[src/rtl/asic_multichannel_function_interface_if.sv]
// Bundle between the SoC request side, the PMOD DAC serializer and the XADC DRP port.
// slave is the sequencer's view; master is the surrounding SoC/peripheral side.
interface asic_multichannel_function_interface_if #(
  parameter int DAC_W    = 16,
  parameter int ADC_W    = 12,
  parameter int CH_W     = 2,
  parameter int SETTLE_W = 16
);
  logic                start;
  logic [CH_W-1:0]     ch_sel;
  logic [DAC_W-1:0]    data_in;
  logic [SETTLE_W-1:0] settle_cycles;
  logic                busy;
  logic                result_valid;
  logic [ADC_W-1:0]    result;
  logic [CH_W-1:0]     result_ch;
  logic                err_timeout;
  logic                dac_start;
  logic [DAC_W-1:0]    dac_data;
  logic [CH_W-1:0]     dac_ch;
  logic                dac_busy;
  logic                adc_eoc;
  logic                adc_den;
  logic [6:0]          adc_daddr;
  logic                adc_drdy;
  logic [15:0]         adc_do;
  logic [2:0]          state_out;

  modport slave (
    input  start, ch_sel, data_in, settle_cycles, dac_busy, adc_eoc, adc_drdy, adc_do,
    output busy, result_valid, result, result_ch, err_timeout, dac_start, dac_data,
           dac_ch, adc_den, adc_daddr, state_out
  );

  modport master (
    output start, ch_sel, data_in, settle_cycles, dac_busy, adc_eoc, adc_drdy, adc_do,
    input  busy, result_valid, result, result_ch, err_timeout, dac_start, dac_data,
           dac_ch, adc_den, adc_daddr, state_out
  );
endinterface

[src/rtl/asic_multichannel_function_interface.sv]
// Request sequencer: DAC write, settle, averaged ADC read-back with channel tag.
// A single watchdog counter guards every state that waits on a peripheral.
module asic_multichannel_function_interface #(
  parameter int         DAC_W     = 16,
  parameter int         ADC_W     = 12,
  parameter int         NUM_CH    = 4,
  parameter int         CH_W      = (NUM_CH > 1) ? $clog2(NUM_CH) : 1,
  parameter int         AVG_LOG2  = 2,
  parameter logic [6:0] ADDR_BASE = 7'h10,
  parameter int         SETTLE_W  = 16,
  parameter int         TIMEOUT   = 65535
) (
  input  logic clk,
  input  logic rst,
  asic_multichannel_function_interface_if.slave bus
);
  localparam int ACC_W = ADC_W + AVG_LOG2;
  localparam int SMP_W = AVG_LOG2 + 1;
  localparam int WD_W  = $clog2(TIMEOUT + 1);

  typedef enum logic [2:0] {
    IDLE      = 3'd0,
    DAC_LOAD  = 3'd1,
    DAC_WAIT  = 3'd2,
    SETTLE    = 3'd3,
    WAIT_EOC  = 3'd4,
    READ_REQ  = 3'd5,
    READ_WAIT = 3'd6,
    DONE      = 3'd7
  } state_t;

  typedef struct packed {
    logic [CH_W-1:0]     ch;
    logic [DAC_W-1:0]    code;
    logic [SETTLE_W-1:0] settle;
  } req_t;

  state_t              state;
  req_t                req;
  logic [SETTLE_W-1:0] settle_cnt;
  logic [WD_W-1:0]     wd_cnt;
  logic [ACC_W-1:0]    acc;
  logic [SMP_W-1:0]    smp_cnt;
  logic                busy, result_valid, err_timeout, dac_start, adc_den;
  logic [ADC_W-1:0]    result;
  logic [CH_W-1:0]     result_ch;
  logic [6:0]          adc_daddr;

  logic [ADC_W-1:0] sample;
  logic [ACC_W-1:0] acc_sum;
  logic [SMP_W-1:0] smp_nxt;
  logic             wd_hit;

  assign sample  = bus.adc_do[15 -: ADC_W];
  assign acc_sum = acc + ACC_W'(sample);
  assign smp_nxt = smp_cnt + SMP_W'(1);
  assign wd_hit  = (wd_cnt == WD_W'(TIMEOUT - 1));

  always_ff @(posedge clk or posedge rst) begin
    if (rst) begin
      state        <= IDLE;
      req          <= '0;
      settle_cnt   <= '0;
      wd_cnt       <= '0;
      acc          <= '0;
      smp_cnt      <= '0;
      busy         <= 1'b0;
      result_valid <= 1'b0;
      result       <= '0;
      result_ch    <= '0;
      err_timeout  <= 1'b0;
      dac_start    <= 1'b0;
      adc_den      <= 1'b0;
      adc_daddr    <= '0;
    end else begin
      dac_start    <= 1'b0;
      adc_den      <= 1'b0;
      result_valid <= 1'b0;
      err_timeout  <= 1'b0;
      case (state)
        IDLE: begin
          wd_cnt <= '0;
          if (bus.start) begin
            req        <= '{ch: bus.ch_sel, code: bus.data_in, settle: bus.settle_cycles};
            adc_daddr  <= ADDR_BASE + 7'(bus.ch_sel);
            acc        <= '0;
            smp_cnt    <= '0;
            settle_cnt <= '0;
            busy       <= 1'b1;
            dac_start  <= 1'b1;
            state      <= DAC_LOAD;
          end
        end
        DAC_LOAD: begin
          wd_cnt <= '0;
          state  <= DAC_WAIT;
        end
        DAC_WAIT: begin
          // wd_cnt==0 marks the first cycle, where dac_busy may not be up yet
          if (wd_cnt != '0 && !bus.dac_busy) begin
            wd_cnt     <= '0;
            settle_cnt <= '0;
            state      <= SETTLE;
          end else if (wd_hit) begin
            wd_cnt      <= '0;
            busy        <= 1'b0;
            err_timeout <= 1'b1;
            state       <= IDLE;
          end else begin
            wd_cnt <= wd_cnt + WD_W'(1);
          end
        end
        SETTLE: begin
          wd_cnt <= '0;
          if (settle_cnt == req.settle) state <= WAIT_EOC;
          else settle_cnt <= settle_cnt + SETTLE_W'(1);
        end
        WAIT_EOC: begin
          if (bus.adc_eoc) begin
            wd_cnt  <= '0;
            adc_den <= 1'b1;
            state   <= READ_REQ;
          end else if (wd_hit) begin
            wd_cnt      <= '0;
            busy        <= 1'b0;
            err_timeout <= 1'b1;
            state       <= IDLE;
          end else begin
            wd_cnt <= wd_cnt + WD_W'(1);
          end
        end
        READ_REQ: begin
          wd_cnt <= '0;
          state  <= READ_WAIT;
        end
        READ_WAIT: begin
          // drdy is tested first so a sample landing on the expiry cycle is kept
          if (bus.adc_drdy) begin
            wd_cnt  <= '0;
            acc     <= acc_sum;
            smp_cnt <= smp_nxt;
            if (smp_nxt[AVG_LOG2]) begin
              result       <= acc_sum[ACC_W-1:AVG_LOG2];
              result_ch    <= req.ch;
              result_valid <= 1'b1;
              state        <= DONE;
            end else begin
              state <= WAIT_EOC;
            end
          end else if (wd_hit) begin
            wd_cnt      <= '0;
            busy        <= 1'b0;
            err_timeout <= 1'b1;
            state       <= IDLE;
          end else begin
            wd_cnt <= wd_cnt + WD_W'(1);
          end
        end
        DONE: begin
          wd_cnt <= '0;
          busy   <= 1'b0;
          state  <= IDLE;
        end
        default: state <= IDLE;
      endcase
    end
  end

  assign bus.busy         = busy;
  assign bus.result_valid = result_valid;
  assign bus.result       = result;
  assign bus.result_ch    = result_ch;
  assign bus.err_timeout  = err_timeout;
  assign bus.dac_start    = dac_start;
  assign bus.dac_data     = req.code;
  assign bus.dac_ch       = req.ch;
  assign bus.adc_den      = adc_den;
  assign bus.adc_daddr    = adc_daddr;
  assign bus.state_out    = state;
endmodule

[src/flat_wrapper.sv]
// flat-port wrapper written by rule: the top's interface ports become plain ports
module asic_multichannel_function_interface_flat 
#(
  parameter int         DAC_W     = 16,
  parameter int         ADC_W     = 12,
  parameter int         NUM_CH    = 4,
  parameter int         CH_W      = (NUM_CH > 1) ? $clog2(NUM_CH) : 1,
  parameter int         AVG_LOG2  = 2,
  parameter logic [6:0] ADDR_BASE = 7'h10,
  parameter int         SETTLE_W  = 16,
  parameter int         TIMEOUT   = 65535
)
  (clk, rst, bus_start, bus_ch_sel, bus_data_in, bus_settle_cycles, bus_dac_busy, bus_adc_eoc, bus_adc_drdy, bus_adc_do, bus_busy, bus_result_valid, bus_result, bus_result_ch, bus_err_timeout, bus_dac_start, bus_dac_data, bus_dac_ch, bus_adc_den, bus_adc_daddr, bus_state_out);
  asic_multichannel_function_interface_if #(.DAC_W(DAC_W), .ADC_W(ADC_W), .CH_W(CH_W), .SETTLE_W(SETTLE_W)) bus_i ();
  input  logic clk;
  input  logic rst;
  input wire logic [$bits(bus_i.start)-1:0] bus_start;
  input wire logic [$bits(bus_i.ch_sel)-1:0] bus_ch_sel;
  input wire logic [$bits(bus_i.data_in)-1:0] bus_data_in;
  input wire logic [$bits(bus_i.settle_cycles)-1:0] bus_settle_cycles;
  input wire logic [$bits(bus_i.dac_busy)-1:0] bus_dac_busy;
  input wire logic [$bits(bus_i.adc_eoc)-1:0] bus_adc_eoc;
  input wire logic [$bits(bus_i.adc_drdy)-1:0] bus_adc_drdy;
  input wire logic [$bits(bus_i.adc_do)-1:0] bus_adc_do;
  output wire logic [$bits(bus_i.busy)-1:0] bus_busy;
  output wire logic [$bits(bus_i.result_valid)-1:0] bus_result_valid;
  output wire logic [$bits(bus_i.result)-1:0] bus_result;
  output wire logic [$bits(bus_i.result_ch)-1:0] bus_result_ch;
  output wire logic [$bits(bus_i.err_timeout)-1:0] bus_err_timeout;
  output wire logic [$bits(bus_i.dac_start)-1:0] bus_dac_start;
  output wire logic [$bits(bus_i.dac_data)-1:0] bus_dac_data;
  output wire logic [$bits(bus_i.dac_ch)-1:0] bus_dac_ch;
  output wire logic [$bits(bus_i.adc_den)-1:0] bus_adc_den;
  output wire logic [$bits(bus_i.adc_daddr)-1:0] bus_adc_daddr;
  output wire logic [$bits(bus_i.state_out)-1:0] bus_state_out;
  assign bus_i.start = bus_start;
  assign bus_i.ch_sel = bus_ch_sel;
  assign bus_i.data_in = bus_data_in;
  assign bus_i.settle_cycles = bus_settle_cycles;
  assign bus_i.dac_busy = bus_dac_busy;
  assign bus_i.adc_eoc = bus_adc_eoc;
  assign bus_i.adc_drdy = bus_adc_drdy;
  assign bus_i.adc_do = bus_adc_do;
  assign bus_busy = bus_i.busy;
  assign bus_result_valid = bus_i.result_valid;
  assign bus_result = bus_i.result;
  assign bus_result_ch = bus_i.result_ch;
  assign bus_err_timeout = bus_i.err_timeout;
  assign bus_dac_start = bus_i.dac_start;
  assign bus_dac_data = bus_i.dac_data;
  assign bus_dac_ch = bus_i.dac_ch;
  assign bus_adc_den = bus_i.adc_den;
  assign bus_adc_daddr = bus_i.adc_daddr;
  assign bus_state_out = bus_i.state_out;
  asic_multichannel_function_interface #(.DAC_W(DAC_W), .ADC_W(ADC_W), .NUM_CH(NUM_CH), .CH_W(CH_W), .AVG_LOG2(AVG_LOG2), .ADDR_BASE(ADDR_BASE), .SETTLE_W(SETTLE_W), .TIMEOUT(TIMEOUT)) u_core (.clk(clk), .rst(rst), .bus(bus_i));
endmodule
[config.mk]
export PLATFORM = ihp-sg13g2
export DESIGN_NAME = asic_multichannel_function_interface_flat
export DESIGN_NICKNAME = d
export VERILOG_FILES = /design/src/rtl/asic_multichannel_function_interface_if.sv /design/src/rtl/asic_multichannel_function_interface.sv /design/src/flat_wrapper.sv
export SDC_FILE = /design/constraint.sdc
export NUM_CORES = 1
export LEC_CHECK = 0
export BUFFER_PORTS_ARGS = -buffer_cell sg13g2_buf_4
export CAP_MARGIN = 15
export CORE_MARGIN = 30
export CORE_UTILIZATION = 50
export CTS_CLUSTER_DIAMETER = 60
export DETAILED_ROUTE_END_ITERATION = 8
export PLACE_DENSITY = 0.76
export RECOVER_POWER = 50
export SETUP_SLACK_MARGIN = 0.4
export SYNTH_ARGS = -nofsm -noshare
export SYNTH_HDL_FRONTEND = slang
export SYNTH_SLANG_ARGS = --single-unit
[constraint.sdc]
create_clock -name clk -period 2.35 [get_ports clk]
set_clock_uncertainty 0.1 [all_clocks]
set_input_delay 0.1175 -clock clk [delete_from_list [all_inputs] [get_ports clk]]
set_output_delay 0.1175 -clock clk [all_outputs]
set_load 0.005 [all_outputs]
==> results.py, run 1 <==
metrics = {
    "worst_setup_path": {
        "path_cells": "nand2_2 -> o21ai_1 -> a221oi_1 -> o21ai_1 -> nand3_1 -> a221oi_1 -> a221oi_1 -> buf_2 -> a21o_1 -> a221oi_1 -> o21ai_1",
        "worst-path-buf-inv": 1,
        "worst_ep_arrival_time_ns": 2.03,
        "critPathRequiredTime_ns": 2.42,
        "worst-setup-path-type": "flop to flop",
        "crit_cells": 11,
        "crit_fanout": 4,
        "r2r-end": "u_core.acc[11]",
        "slowest_stage": "o21ai_1",
        "path_delay_family": "compound AO/OA/AOI/OAI gates",
        "reg2reg_depth": 11,
        "cp-start-kind": "flop",
        "worst_setup_path_end_kind": "flop",
        "max_stage_delay_ns": 0.21,
        "setup.worst_path.end": "u_core.acc[11]",
        "startpoint": "u_core.acc[0]",
        "path_common_cell": "a221oi_1",
        "r2r_setup_slack_ns": 0.39,
        "timing.rr.start": "u_core.acc[0]",
    },
    "floorplanning": {
        "core_sq_um": 19900,
        "die_w_um": 203,
        "n_tap_cell": 0,
        "fp-row-count": 37,
        "start_util_pct": 51.2,
        "dieArea_sq_um": 41100,
        "io_pins": 103,
        "die_y_um": 203,
    },
    "route": {
        "viasPerCell": 6.27,
        "drc": 0,
        "postRouteAntennaNets": 0,
        "firstDrtPassIters": 4,
        "num_vias": 4724,
        "routed_wl_um": 21300,
        "drtIter0Drc": 199,
        "routedWlPerCell_um": 28.2,
    },
    "yosys": {
        "netlist.top_cell.by_area": "dfrbpq_1",
        "ys_types": 33,
        "yosys-top-cells-area": "dfrbpq_1 51%, mux2_1 6.9%, xnor2_1 5.0%",
        "syn_inst": 586,
        "synth-seq-cells": 106,
        "synthFlopType": "dfrbpq_1",
        "netlist.area_leader.share_pct": 50.9,
        "avgSynthCellArea_sq_um": 17.4,
        "syn_area_sq_um": 10200,
        "synth-seq-area-share_pct": 50.9,
        "yosys_warnings": 1,
    },
    "finish": {
        "antenna_cells": 0,
        "drive_gt1_share_pct": 13.4,
        "area_growth_pct": 27.3,
        "fin_nets": 806,
        "fin_area_sq_um": 13000,
    },
    "pwr": {
        "ir_drop_mv": 8.05,
        "p_sw_uw": 632,
        "combPwrFrac_pct": 5.3,
        "p_leak_nw": 539,
        "pwr-share-clk_pct": 36.8,
        "power_frac_seq_pct": 57.9,
        "p_int_mw": 3.58,
        "p_per_area_nw_per_um2": 324,
        "swShare_pct": 15.0,
    },
    "global_route": {
        "grt_pass1_wl_um": 32400,
        "overflow": 0,
        "grt_use_metal4_pct": 0.169,
        "grt_max_degree": 17,
        "use_metal2_pct": 17.1,
        "top_usage_layer": "Metal2",
        "grtUsagemetal3_pct": 10.6,
        "grt_usage_pct": 6.79,
        "grt_pass1_vias": 4733,
        "antenna_found_initial": 0,
    },
    "run": {
        "drv_cap": 0,
    },
    "place": {
        "io_buffers": 94,
        "dp_hpwl_um": 15500,
        "placed_cell_area_sq_um": 11400,
        "gp_congestion": 0.575,
    },
    "timing": {
        "slew_viol_final": 0,
        "hold_ws_ns": 0.0214,
        "drv_fanout": 1,
        "rsz0062_at_grt": "true",
        "tightest_slew_ns": 0.335,
        "tns_ns": 0,
        "setup_viol": 0,
        "period_needed_ns": 1.96,
        "period_share_pct": 83.2,
        "fmax_mhz": 511,
        "max_slew_margin_pct": 86.6,
        "hold_viol": 0,
    },
    "cts": {
        "cts_max_level": 4,
        "clockBufferDepth": 2,
        "clockRootBuffer": "buf_8",
        "clkTransAtPathRegs_ns": 0.03,
        "cts_inserted_buffers": 17,
        "cts_tree": "built",
        "clk_latency_ns": 0.30,
        "clock_sinks": 106,
    },
    "status": {
        "violations": "max-fanout violations",
        "status": "complete, but fails checks",
    },
    "hold_path": {
        "hp-class": "primary input to flop",
    },
}
==> kinds of logic (layout without fill, tap and decap cells) <==
group | after synthesis | in the layout | share of synthesized area [%]
other | 1 | 4 | 0.0711
flip-flops | 106 | 106 | 50.9
multiplexers | 39 | 39 | 6.94
AND/OR/NAND/NOR | 203 | 203 | 17.7
XOR/XNOR | 61 | 61 | 8.68
AO/OA/AOI/OAI | 98 | 98 | 10.0
buffers and inverters | 78 | 243 | 5.66
==> tightest hold or removal path, stage by stage <==
cell and delay (ns):
buf_4 0.07, xnor2_1 0.08, nand2_1 0.05, o21ai_1 0.06
==> per-stage QoR <==
step                setup slack (ns)  util, %  total power, mW  cells
global route                   0.282     65.2             4.31    754
floorplan                      0.499        -             2.55    589
detailed placement             0.210     57.3             2.62    668
finish                         0.395     65.2             4.21    754
CTS                            0.405     64.8             4.21    738
global placement               0.323     57.3             2.62    668
==> final cells by class <==
class                      count  area [sq um]
clock buffer                  17           749
clock inverter                 6          32.7
fill                         909          6950
inverter                      23           125
multi-input combinational    401          4470
sequential                   106          5220
tie                            4          29.0
timing repair buffer         197          2360
==> power groups by stage <==
stage	registers, mW	clock network, mW	logic [mW]
CTS	2.44	1.57	0.211
global route	2.44	1.63	0.240
global placement	2.46	0	0.158
floorplan	2.46	0	0.0890
detailed placement	2.46	0	0.165
finish	2.44	1.55	0.223
==> sequential cells by signal, indices dropped and copies added, names as in the netlist <==
signal and cells:
u_core.bus.dac_data 16, u_core.req 16, u_core.settle_cnt 16, u_core.wd_cnt 16, u_core.acc 14, u_core.bus.result 12, u_core.bus.state_out 3, u_core.smp_cnt 3
u_core.bus.adc_daddr 2, u_core.bus.result_ch 2, u_core.bus.adc_den 1, u_core.bus.busy 1, u_core.bus.dac_ch 1, u_core.bus.dac_start 1, u_core.bus.err_timeout 1, u_core.bus.result_valid 1
==> layer usage <==
metal | part of all wire, % | wire length (um)
Metal2 | 53 | 11300
Metal3 | 44 | 9250
Metal4 | 3.5 | 744
Metal5 | 0.038 | 8
==> how the worst min path moves through the flow <==
stage	endpoint	depth (start not counted)	slack, ns	startpoint
3_5_place_dp	u_core.bus.result[6]	2	0.18	u_core.bus.result[6]
5_1_grt	u_core.acc[1]	4	0.02	bus_adc_do[5]
6_report	u_core.acc[1]	4	0.02	bus_adc_do[5]
4_1_cts	u_core.acc[1]	4	0.007	bus_adc_do[5]
2_1_floorplan	u_core.bus.adc_den	1	0.11	bus_adc_eoc
3_3_place_gp	u_core.bus.result[5]	2	0.18	u_core.bus.result[5]
==> repair_timing <==
action / 4_1_cts / 5_1_grt
gates resized for setup: 2 / 24
hold buffers: 39 / 0
setup endpoints to repair: 12 / 21
setup buffers: 8 / 16
pin swaps: 9 / 31
hold endpoints to repair: 41 / 0
==> synth_stat cells, types with 6 or more instances <==
| master | n |
|---|---|
| a21oi_1 | 26 |
| inv_1 | 23 |
| nand4_1 | 17 |
| nand3_1 | 15 |
| and3_1 | 9 |
| nor2_1 | 50 |
| a221oi_1 | 9 |
| a21o_1 | 19 |
| xnor2_1 | 35 |
| xor2_1 | 26 |
| mux2_1 | 39 |
| and2_1 | 6 |
| o21ai_1 | 38 |
| dfrbpq_1 | 106 |
| nor2b_1 | 11 |
| nand2_1 | 50 |
| nor3_1 | 11 |
| nand2b_1 | 6 |
| nor4_1 | 8 |
| buf_1 | 50 |
==> layout by cell type (no fill, tap or decap), drive strengths merged <==
cell type    count
xor2            26
and2             6
or2              4
or3              5
o21ai           38
nand2b           6
nor4             9
and4             3
dfrbpq         106
nor2b           11
a21oi           27
a22oi            5
mux2            39
nand4           17
and3             9
a221oi           9
a21o            19
xnor2           35
nand3           15
nand3b           2
inv             29
dlygate4sd3     39
or4              1
nor3            12
buf            146
nor2            53
dlygate4sd2     29
tielo            4
nand2           50
Note: power is estimated with default switching activity, not from simulation.
==> inputs of run 2 (changes only) <==
--- a/config.mk
+++ b/config.mk
@@ -11,7 +11,7 @@
 export CORE_UTILIZATION = 50
 export CTS_CLUSTER_DIAMETER = 60
 export DETAILED_ROUTE_END_ITERATION = 8
-export PLACE_DENSITY = 0.76
+export PLACE_DENSITY = 0.73
 export RECOVER_POWER = 50
 export SETUP_SLACK_MARGIN = 0.4
 export SYNTH_ARGS = -nofsm -noshare
==> constraint.sdc (replaced) <==
create_clock -name clk -period 1.8 [get_ports clk]
set_clock_uncertainty 0.1 [all_clocks]
set_input_delay 0.09 -clock clk [delete_from_list [all_inputs] [get_ports clk]]
set_output_delay 0.09 -clock clk [all_outputs]
set_load 0.005 [all_outputs]
==> results.py, run 2 (synthesis results as in run 1) <==
metrics = {
    "status": {
        "status": "complete, but fails checks",
        "violations": "max-fanout violations, negative setup slack",
    },
    "finish": {
        "fin_nets": 877,
        "antenna_cells": 0,
        "area_growth_pct": 37.4,
        "mostFrequentLayoutCells": "115 x buf_1, 75 x dfrbpq_1, 54 x buf_4",
        "n_fill_cell": 896,
        "post-route-util_pct": 70.3,
        "register_area_sq_um": 5250,
        "fin_area_sq_um": 14000,
        "multi_input_comb_area_sq_um": 4620,
        "layout_commonest_cell": "buf_1",
        "drive_gt1_share_pct": 22.5,
    },
    "timing": {
        "fin_ws_ns": -0.0884,
        "period_share_pct": 105,
        "period_needed_ns": 1.89,
        "max_slew_margin_pct": 90.8,
        "fmax_mhz": 530,
        "hold_viol": 0,
        "setup_viol": 12,
        "rsz0062_at_grt": "true",
        "drv_fanout": 1,
        "tightest_slew_ns": 0.230,
        "hold_ws_ns": 0.0265,
        "slew_viol_final": 0,
    },
    "place": {
        "placed_cell_area_sq_um": 11800,
        "dp_hpwl_um": 15700,
        "gp_congestion": 0.564,
        "io_buffers": 94,
        "place_ws_ns": -0.0466,
    },
    "route": {
        "postRouteAntennaNets": 0,
        "metal4_length_um": 444,
        "wl_metal3_um": 9430,
        "drtIter0Drc": 229,
        "drc": 0,
        "routedWlPerCell_um": 26.7,
        "num_vias": 4898,
        "routed_wl_um": 22300,
        "viasPerCell": 5.87,
        "wirelength_metal2_um": 12400,
        "firstDrtPassIters": 4,
        "top_layer": "Metal5",
    },
    "floorplanning": {
        "fp-row-count": 37,
        "n_tap_cell": 0,
        "die_w_um": 203,
        "die_y_um": 203,
        "io_pins": 103,
        "start_util_pct": 51.2,
        "dieArea_sq_um": 41100,
        "core_sq_um": 19900,
    },
    "hold_path": {
        "hp-class": "primary input to flop",
        "holdPathStages": 5,
    },
    "worst_setup_path": {
        "crit_fanout": 4,
        "cp-start-kind": "flop",
        "slowest_stage": "dfrbpq_2",
        "worst_ep_arrival_time_ns": 1.95,
        "reg2reg_depth": 12,
        "worst-setup-path-type": "flop to flop",
        "path_cells": "a22oi_1 -> nor2_2 -> a221oi_1 -> buf_2 -> a21o_1 -> a221oi_1 -> o21ai_1 -> buf_2 -> a21oi_2 -> o21ai_1 -> nand3_1 -> a22oi_1",
        "critPathRequiredTime_ns": 1.86,
        "worst_setup_path_end_kind": "flop",
        "max_stage_delay_ns": 0.20,
    },
    "global_route": {
        "grt_pass1_wl_um": 34000,
        "grt_max_degree": 17,
        "overflow": 0,
        "grt_usage_pct": 7.01,
        "grt_pass1_vias": 5100,
        "antenna_found_initial": 0,
    },
    "pwr": {
        "ir_drop_mv": 5.87,
        "p_leak_nw": 482,
        "p_per_area_nw_per_um2": 399,
        "p_total_mw": 5.59,
    },
    "cts": {
        "cts_inserted_buffers": 17,
        "clockBufferDepth": 2,
        "clkTransAtPathRegs_ns": 0.03,
        "clockRootBuffer": "buf_8",
        "clk_latency_ns": 0.30,
        "cts_tree": "built",
        "cts_max_level": 4,
        "clock_sinks": 106,
    },
    "run": {
        "drv_cap": 0,
    },
}
-- run 2: cell count changes in the layout (fill, tap and decap cells not counted), sizes merged --
cell / before / now
dlygate4sd2: 29 / 34
buf: 146 / 221
-- run 2: power by group --
part	internal [mW]	switching, mW
Combinational	0.161	0.137
Sequential	3.18	0.00917
Clock	1.40	0.708
Total	4.73	0.854
-- run 2: final cells by class --
cell class | instances | share of cell area, %
clock buffer | 26 | 5.81
clock inverter | 6 | 0.233
inverter | 23 | 0.906
multi-input combinational | 401 | 32.9
sequential | 106 | 37.5
tie | 4 | 0.207
timing repair buffer | 268 | 22.4
-- run 2: path summary, 6_finish.rpt --
| path | start | end | slack (ns) |
|---|---|---|---|
| max | u_core.acc[1] | u_core.acc[10] | -0.09 |
| min in group asynchronous | rst | u_core.acc[6] | 0.54 |
| max reg2reg | u_core.acc[1] | u_core.acc[10] | -0.09 |
| min | bus_adc_do[14] | u_core.acc[11] | 0.03 |
| max in group asynchronous | rst | u_core.wd_cnt[12] | 0.45 |
| min reg2reg | u_core.bus.result[5] | u_core.bus.result[5] | 0.18 |
-- run 2: per-layer routing --
layer,vias up,track usage [%]
Metal1,2554,-
Metal2,2263,17.9
Metal3,79,10.9
Metal4,2,0
Metal5,-,0
-- run 2: through the flow --
| step | instances | TNS, ns |
|---|---|---|
| detailed placement | 710 | -0.143 |
| global placement | 710 | 0 |
| CTS | 811 | -0.123 |
| global route | 834 | -1.91 |
| finish | 834 | -0.534 |
| floorplan | 589 | 0 |
-- run 2: timing repair --
action                     4_1_cts  5_1_grt
pin swaps                       34       52
cloned                           0        0
setup buffers                   30       23
gates resized for setup         49       66
hold endpoints to repair        39        0
setup endpoints to repair       62       87
hold buffers                    39        0
-- run 2: worst max-delay path, delay by kind of cell, from the launching register on --
kind,cells,cell delay [ns]
DFF,1,0.20
and+or+nand+nor,2,0.20
buffers and inverters,2,0.24
AOI/OAI and AO/OA,8,1.02
==> inputs of run 3 (changes only) <==
--- a/config.mk
+++ b/config.mk
@@ -11,6 +11,7 @@
 export CORE_UTILIZATION = 50
 export CTS_CLUSTER_DIAMETER = 60
 export DETAILED_ROUTE_END_ITERATION = 8
+export MAX_ROUTING_LAYER = Metal4
 export PLACE_DENSITY = 0.73
 export RECOVER_POWER = 50
 export SETUP_SLACK_MARGIN = 0.4
==> results.py, run 3 (synthesis results as in run 1) <==
metrics = {
    "route": {
        "drc": 0,
        "postRouteAntennaNets": 0,
        "viasPerCell": 5.83,
        "num_vias": 4863,
        "routedWlPerCell_um": 26.6,
        "routed_wl_um": 22200,
        "drtIter0Drc": 243,
        "firstDrtPassIters": 4,
    },
    "finish": {
        "layout_commonest_cell": "buf_1",
        "drive_gt1_share_pct": 22.5,
        "post-route-util_pct": 70.3,
        "mostFrequentLayoutCells": "115 x buf_1, 75 x dfrbpq_1, 55 x buf_4",
        "fin_cells": 834,
        "antenna_cells": 0,
        "fin_nets": 877,
        "area_growth_pct": 37.4,
    },
    "worst_setup_path": {
        "critPathRequiredTime_ns": 1.86,
        "reg2reg_depth": 12,
        "timing.rr.start": "u_core.acc[1]",
        "worst-setup-path-type": "flop to flop",
        "cp-start-kind": "flop",
        "worst_ep_arrival_time_ns": 1.95,
        "crit_fanout": 4,
        "worst_setup_path_end_kind": "flop",
        "r2r_setup_slack_ns": -0.09,
        "r2r-end": "u_core.acc[10]",
    },
    "cts": {
        "cts_max_level": 4,
        "clk_latency_ns": 0.30,
        "cts_inserted_buffers": 17,
        "cts_tree": "built",
        "clock_sinks": 106,
        "clockBufferDepth": 2,
        "clkTransAtPathRegs_ns": 0.03,
        "clockRootBuffer": "buf_8",
    },
    "place": {
        "dp_hpwl_um": 15700,
        "post-place-cells": 710,
        "io_buffers": 94,
        "gp_congestion": 0.707,
    },
    "timing": {
        "setup_viol": 12,
        "period_needed_ns": 1.89,
        "max_slew_margin_pct": 90.9,
        "tightest_slew_ns": 0.228,
        "hold_viol": 0,
        "fin_ws_ns": -0.0927,
        "fmax_mhz": 528,
        "drv_fanout": 1,
        "rsz0062_at_grt": "true",
        "slew_viol_final": 0,
        "period_share_pct": 105,
    },
    "floorplanning": {
        "die_w_um": 203,
        "io_pins": 103,
        "n_tap_cell": 0,
        "core_sq_um": 19900,
        "dieArea_sq_um": 41100,
        "start_util_pct": 51.2,
        "die_y_um": 203,
        "fp-row-count": 37,
    },
    "status": {
        "violations": "max-fanout violations, negative setup slack",
        "status": "complete, but fails checks",
    },
    "global_route": {
        "overflow": 0,
        "grt_max_degree": 17,
        "grt_pass1_wl_um": 34100,
        "grt_usage_pct": 9.70,
        "grt_pass1_vias": 5101,
        "antenna_found_initial": 0,
    },
    "run": {
        "drv_cap": 0,
    },
    "pwr": {
        "ir_drop_mv": 5.84,
        "p_leak_nw": 482,
        "p_per_area_nw_per_um2": 398,
    },
    "hold_path": {
        "hp-class": "primary input to flop",
        "hold_start": "bus_adc_drdy",
        "holdPathStages": 5,
        "hold_end": "u_core.smp_cnt[2]",
    },
}
==> run 3: final cells by class <==
class                   instances  area, sq um
fillers                       895         5920
flip-flops and latches        106         5250
multi-input cells             401         4620
repair buffers                268         3150
clock buffers                  26          815
inverters                      23          127
clock inverters                 6         32.7
tie cells                       4         29.0
==> run 3: per-stage QoR <==
stage	total power [mW]	hold slack [ns]	TNS, ns	instance area [sq um]	setup slack (ns)
floorplan	3.33	0.0855	0	10300	0.00970
global placement	3.43	0.169	0	11800	0.00800
detailed placement	3.44	0.175	-0.143	11800	-0.0466
CTS	5.60	0.00578	-0.123	13700	-0.0396
global route	5.72	0.0326	-1.92	14000	-0.233
finish	5.59	0.0282	-0.524	14000	-0.0927
==> run 3: critical path, stage by stage (launching register included) <==
cell,delay (ns)
dfrbpq_2,0.20
a22oi_1,0.16
nor2_2,0.07
a221oi_1,0.14
buf_2,0.12
a21o_1,0.13
a221oi_1,0.10
o21ai_1,0.15
buf_2,0.12
a21oi_2,0.06
o21ai_1,0.20
nand3_1,0.13
a22oi_1,0.09
==> run 3: report_power, final <==
part           switching [mW]  internal, mW  total, mW
combinational           0.137         0.161      0.298
sequential            0.00917          3.18       3.18
clock                   0.706          1.40       2.10
total                   0.852          4.73       5.59
==> run 3: worst max path at each step <==
| stage | slack [ns] | endpoint | from |
|---|---|---|---|
| floorplan | 0.01 | u_core.acc[12] | u_core.acc[1] |
| global placement | 0.008 | u_core.acc[11] | u_core.acc[0] |
| detailed placement | -0.05 | u_core.bus.result[8] | u_core.acc[1] |
| CTS | -0.04 | u_core.acc[10] | u_core.acc[1] |
| global route | -0.23 | u_core.acc[10] | u_core.acc[1] |
| finish | -0.09 | u_core.acc[10] | u_core.acc[1] |
==> run 3: what timing repair did <==
item                                    in CTS  in global routing
hold buffers                                39                  0
resized for setup                           49                 66
setup buffers                               30                 23
hold endpoints to repair                    39                  0
pin swaps                                   34                 51
endpoints found under the setup margin      62                 86
==> run 3: layer usage <==
layer	GRT usage [%]	part of all wire (%)	wire, um	up-vias
Metal5	-	0	0	-
Metal2	18.0	56	12400	2242
Metal4	0	1.7	372	0
Metal3	10.8	42	9390	73
Metal1	-	-	-	2548
